$ cat config.mk
export PLATFORM = asap7
export DESIGN_NAME = pipe_stage_reg
export DESIGN_NICKNAME = d
export VERILOG_FILES = /design/src/rtl/pipe_stage_reg.sv
export SDC_FILE = /design/constraint.sdc
export NUM_CORES = 1
export LEC_CHECK = 0
export BUFFER_PORTS_ARGS = -buffer_cell BUFx2_ASAP7_75t_R
export CORE_MARGIN = 1
export CORE_UTILIZATION = 54
export CORNER = TC
export CTS_BUF_LIST = BUFx8_ASAP7_75t_R
export CTS_CLUSTER_SIZE = 20
export DETAILED_ROUTE_END_ITERATION = 8
export HOLD_SLACK_MARGIN = 15.0
export PLACE_DENSITY = 0.89
export SLEW_MARGIN = 30
export SYNTH_ARGS = -nofsm -noshare
export SYNTH_HDL_FRONTEND = slang
export SYNTH_SLANG_ARGS = --single-unit
$ cat constraint.sdc
# times in ps, capacitances in fF
create_clock -name clk -period 475 [get_ports clk]
set_input_delay 95 -clock clk [delete_from_list [all_inputs] [get_ports clk]]
set_output_delay 95 -clock clk [all_outputs]
set_load 0.5 [all_outputs]
$ cat src/rtl/pipe_stage_reg.sv
// pipe_stage_reg: parametrised pipeline stage register with a valid/ready
// handshake, flush (branch taken) and freeze (hazard stall).
//
// Build option: define PIPE_STAGE_SKID_EN to add a second (skid) entry.
// This makes in_ready a registered signal, so backpressure from out_ready
// no longer ripples combinationally upstream. Without the macro the stage
// has a single entry, and in_ready depends on out_ready in the same cycle.
//
// Priority, highest first: rst, flush, freeze, normal transfer.
// out_data always shows the main entry, even while out_valid is low.
module pipe_stage_reg #(
  parameter int unsigned       DATA_W    = 64,
  parameter logic [DATA_W-1:0] FLUSH_VAL = {DATA_W{1'b0}}
) (
  input  logic              clk,
  input  logic              rst,
  input  logic              in_valid,
  output logic              in_ready,
  input  logic [DATA_W-1:0] in_data,
  output logic              out_valid,
  input  logic              out_ready,
  output logic [DATA_W-1:0] out_data,
  input  logic              flush,
  input  logic              freeze,
  output logic [1:0]        occupancy
);

  logic [DATA_W-1:0] m_q, m_d;
  logic              mv_q, mv_d;
  logic              in_fire;
  logic              out_fire;

  assign out_valid = mv_q & ~freeze;
  assign out_data  = m_q;
  assign in_fire   = in_valid & in_ready;
  assign out_fire  = out_valid & out_ready;

`ifdef PIPE_STAGE_SKID_EN

  logic [DATA_W-1:0] s_q, s_d;
  logic              sv_q, sv_d;

  // The skid entry being full is the only thing that stops acceptance,
  // so in_ready never looks at out_ready.
  assign in_ready  = ~sv_q & ~freeze;
  assign occupancy = {1'b0, mv_q} + {1'b0, sv_q};

  // Next-state: the skid entry refills main on a pop, otherwise new beats
  // land in main if it is empty and in skid if main is occupied.
  always_comb begin
    m_d  = m_q;
    mv_d = mv_q;
    s_d  = s_q;
    sv_d = sv_q;
    if (flush) begin
      m_d  = FLUSH_VAL;
      mv_d = 1'b0;
      sv_d = 1'b0;
    end else if (!freeze) begin
      if (out_fire) begin
        if (sv_q) begin
          m_d  = s_q;
          sv_d = 1'b0;
        end else if (in_fire) begin
          m_d = in_data;
        end else begin
          mv_d = 1'b0;
        end
      end else if (in_fire) begin
        if (!mv_q) begin
          m_d  = in_data;
          mv_d = 1'b1;
        end else begin
          s_d  = in_data;
          sv_d = 1'b1;
        end
      end
    end
  end

  // State register; reset clears both entries immediately.
  always_ff @(posedge clk or posedge rst) begin
    if (rst) begin
      m_q  <= FLUSH_VAL;
      mv_q <= 1'b0;
      s_q  <= FLUSH_VAL;
      sv_q <= 1'b0;
    end else begin
      m_q  <= m_d;
      mv_q <= mv_d;
      s_q  <= s_d;
      sv_q <= sv_d;
    end
  end

`else

  // Single entry: an occupied stage accepts only when its beat leaves this cycle.
  assign in_ready  = ~freeze & (~mv_q | out_ready);
  assign occupancy = {1'b0, mv_q};

  // Next-state: a new beat always overwrites main; a pop without refill empties it.
  always_comb begin
    m_d  = m_q;
    mv_d = mv_q;
    if (flush) begin
      m_d  = FLUSH_VAL;
      mv_d = 1'b0;
    end else if (!freeze) begin
      if (in_fire) begin
        m_d  = in_data;
        mv_d = 1'b1;
      end else if (out_fire) begin
        mv_d = 1'b0;
      end
    end
  end

  // State register; reset clears the entry immediately.
  always_ff @(posedge clk or posedge rst) begin
    if (rst) begin
      m_q  <= FLUSH_VAL;
      mv_q <= 1'b0;
    end else begin
      m_q  <= m_d;
      mv_q <= mv_d;
    end
  end

`endif

endmodule

Word-level counts from Yosys, hierarchy flattened
Index checks and enable logic that the tools add are counted.
W data, S select, Z words.
{ "totals": {"out_inout_bits": 68, "ff_bits": 65, "word_cells": 21, "input_bits": 70} }
{ "classes": {"mux": 7, "n_reduce_logical": 4, "bitwise_logic": 7, "n_eq_ne": 1} }
{ "op_table": {"columns": ["cell", "count"], "rows": [
  ["$mux W64", 3],
  ["$and A1 B1 Y1", 4],
  ["$mux W1", 4],
  ["$reduce_and A2 Y1", 2],
  ["$reduce_bool A3 Y1", 1],
  ["$ne A2 B2 Y1 const B", 1],
  ["$not A1 Y1", 2],
  ["$reduce_bool A2 Y1", 1],
  ["$or A1 B1 Y1", 1]
]} }

Longest topological paths before layout
{ "logic_depth": {"ltp_word": 7, "mapped_depth": 5, "depth_no_buf": 3} }

Worst setup path after synthesis
Ideal clock, no wire load.
{ "synth_timing": {"path_kind": "input port to flip-flop", "from": "input port out_ready", "to": "register m_q[0], in the netlist out_data[0]", "setup_ps": 18.9, "required_time_ps": 456.1, "setup_slack_ps": 243.4, "stages": 5, "arrival_ps": 212.7, "n_path_buf": 2, "cell_sequence": "OR2x2 AND4x1 BUFx6f BUFx6f AO22x2"} }
{ "synth_via": {"elab_chain_len": 5} }
{ "synth_rtl": {"columns": ["element", "line", "text"], "rows": [
  ["from (decl)", "21", "input logic out_ready,"],
  ["$or A1 B1 Y1", "99", "assign in_ready = ~freeze & (~mv_q | out_ready);"],
  ["$and A1 B1 Y1", "99", null],
  ["$and A1 B1 Y1", "35", "assign in_fire = in_valid & in_ready;"],
  ["$reduce_bool A2 Y1 (no line)", null, null],
  ["$reduce_and A2 Y1 (no line)", null, null],
  ["to (signal assigned)", "125", "m_q <= m_d;"],
  ["to (decl)", "28", "logic [DATA_W-1:0] m_q, m_d;"]
]} }
No other way between the ends.
A chain may end at the register's enable or synchronous reset.

Worst setup path in the final report
{ "layout_timing": {"from": "register mv_q", "to": "register m_q[43], in the netlist out_data[43]"} }
{ "layout_via": {"elab_chain_len": 6} }
{ "layout_rtl": {"columns": ["element", "line", "text"], "rows": [
  ["from (decl)", "29", "logic mv_q, mv_d;"],
  ["from (signal assigned)", "126", "mv_q <= mv_d;"],
  ["$not A1 Y1", "99", null],
  ["$or A1 B1 Y1", "99", null],
  ["$and A1 B1 Y1", "99", null],
  ["$and A1 B1 Y1", "35", null],
  ["$reduce_bool A2 Y1 (no line)", null, null],
  ["$reduce_and A2 Y1 (no line)", null, null]
]} }
No other way between the ends.

==> results.md <==
* Max Root-Sink Buffers at 2
* Post-route cell area at 54.5 sq um
* Post-synthesis sequential area ratio at 0.627
* Number of distinct library cells after synthesis at 14
* Status: finished, final reports clean
* Skew-Pair Late Insertion Delay at 51 ps
* Initial Utilization at 0.554
* Routed WL at 851 um
* Max-Cap Viols at 0
* Placed instance area at 52.4 sq um
* DR vias at 2848
* DRC at 0
* R2r setup slk at 181 ps
* Total Neg Setup Slack at 0 ps
* Startpoint Class: register
* Final core occ at 0.769
* CP delay by family, top: compound AO/OA/AOI/OAI gates
* Synth-to-Final Area Change at 38.9%
* Worst-path cell chain: NOR2x1 -> OA31x2 -> AO22x1
* CP Data Required Time at 507 ps
* Top cell type by total area after synthesis: DFFASRHQNx1
* Hold buffers post-CTS at 0
* Level count of the clock H-tree at 3
* Number of port buffers at 136
* Maximum fanout along the worst path at 64
* Number of global-route vias before repair at 2843
* Worst path arrival time at 326 ps
* Ratio of cells with drive above 1 in the final layout at 0.488
* Yosys top cell area share at 0.627
* CP peak stage delay at 108 ps
* Site row count at 31
* Slowest-stage cell, CP: OA31x2
* Total GRT Usage at 0.0974
* Hold path cells at 2
* Total power per unit cell area at 5400 nW/um^2
* M4 wire len at 130 um
* Post_cts resized at 0
* Number of detailed-route iterations in the first pass at 3
* Hpwl dp at 644 um
* Largest net degree at the start of global routing at 66
* Worst Path Buf+Inv at 0
* Detailed Route Iter0 Violations at 62
* Syn Area/Cell at 0.176 sq um
* FMAX at 3400 MHz
* Post-CTS Setup Repair Bufs at 0
* Root Buffer: BUFx8
* CTS Buf Count at 9
* Hold Startpoint: in_data[17]
* Via-to-Cell Ratio at 5.86
* Fillers at 343
* Final Setup Violations at 0
* Core area at 71.0 sq um
* Final ANT Viol Nets at 0
* M3 wire len at 373 um
* CTS tree: done
* Min Tclk post-route at 294 ps
* CP Launch Point: mv_q
* Hold endpoint: out_data[17]
* Post-Synthesis Cell Area at 39.3 sq um
* Antenna cells at 0
* Top post-synthesis cells by area: DFFASRHQNx1 (63%), AO22x2 (19%), INVx1 (7.7%)
* First-pass GRT wire length at 1350 um
* Peak supply drop at 1.93 mV
* Clock slew at reported path FFs at 15 ps
* Critical path class: reg -> reg
* I/O pin count at 138
* Hold Vio Cnt, Final at 0
* Normalized max-slew margin at 0.347
* Worst Hold Class: in -> reg
* RSZ-0062 raised after global routing: false
* CTS sink cnt at 65
* Final #Nets at 490
* Synth Instances at 223
* Die width at 10.5 um
* Yosys warnings at 1
* Measured slew at the worst slew-check pin at 209 ps
* M2 Wirelength at 287 um
* Placement Setup Slack at 153 ps
* Gpl congestion at 0.531
* Post-route setup slack at 181 ps
* Die area at 111 sq um
* Ratio of final minimum period to clock period at 0.618
* Chip height at 10.5 um
* R2R depth at 3
* RR Endpoint: out_data[43]
* Static leakage at 36.9 nW
* Gr ovfl total at 0
* Clk_skew at 2.28 ps
* Slew Limit Fails at 0
* Drt wl/cell at 1.75 um
* Worst reg2reg path startpoint: mv_q
* Synthesized flop and latch total at 65
* Crit end category: register
-- per-layer routing --
layer / global-route usage / vias to the layer above / part of all wire
M7: 0 / - / 0
M6: 0 / 0 / 0
M5: 0.0467 / 0 / 0.069
M4: 0.0496 / 69 / 0.15
M3: 0.175 / 240 / 0.44
M2: 0.215 / 1492 / 0.34
M1: - / 1047 / -
-- how the worst max path moves through the flow --
stage | end | slack (ps) | depth (start not counted)
3_5_place_dp | out_data[43] | 153 | 4
5_1_grt | out_data[43] | 174 | 3
3_3_place_gp | out_data[29] | 155 | 4
4_1_cts | in_ready | 184 | 3
2_1_floorplan | mv_q | 214 | 1
6_report | out_data[43] | 181 | 3
-- stage by stage --
step | power (mW) | hold slack (ps) | cells
2_1_floorplan | 0.141 | 69.3 | 287
3_3_place_gp | 0.160 | 70.3 | 471
3_5_place_dp | 0.160 | 70.0 | 471
4_1_cts | 0.296 | 61.4 | 486
5_1_grt | 0.305 | 59.5 | 486
6_report | 0.295 | 61.7 | 486
-- cell usage after synthesis --
| cell type | instances |
|---|---|
| TIEHIx1 | 1 |
| OR2x2 | 2 |
| AO22x2 | 50 |
| OA31x2 | 1 |
| AND4x1 | 1 |
| AND2x2 | 1 |
| NOR2x1 | 2 |
| BUFx2 | 9 |
| DFFASRHQNx1 | 65 |
| INVx1 | 69 |
| TIELOx1 | 1 |
| BUFx6f | 6 |
| OA211x2 | 1 |
| AO22x1 | 14 |
-- worst register-to-register path, stage by stage, from the launching register on --
cell and delay (ps):
DFFASRHQNx1 74, NOR2x1 24, OA31x2 109, AO22x1 69
-- final cells by class --
cell class	count	area [sq um]	share of cell area
inverter	69	3.05	0.0559
timing repair buffer	137	10.0	0.183
sequential	65	24.6	0.452
multi-input combinational	72	10.0	0.183
tie	66	2.89	0.0529
clock inverter	4	0.233	0.00428
clock buffer	11	1.92	0.0353
tap	62	1.81	0.0331
-- power by group --
part / switching (mW) / leakage, nW / total [mW] / internal (mW)
logic: 0.0234 / 24.4 / 0.0462 / 0.0228
registers: 0.00254 / 9.63 / 0.112 / 0.110
clock network: 0.0561 / 2.83 / 0.136 / 0.0803
-- state kept, by name (all words and copies together) (netlist names) --
register	flops
mv_q	1
out_data	64
-- cells in the final DEF, fill, tap and decap left out, types with 2 or more instances in the layout --
| master | n |
|---|---|
| BUFx8 | 11 |
| AO22x1 | 14 |
| AO22x2 | 50 |
| NOR2x1 | 2 |
| DFFASRHQNx1 | 65 |
| INVx2 | 2 |
| INVx3 | 2 |
| INVx1 | 69 |
| BUFx2 | 136 |
| TIEHIx1 | 65 |
| OR2x2 | 2 |
-- cell families after synthesis --
family                 synth area share
other                           0.00223
flip-flops                        0.627
buffers and inverters             0.116
AND/OR/NAND/NOR                  0.0137
AO/OA/AOI/OAI                     0.241
Note: power is estimated with default switching activity, not from simulation.
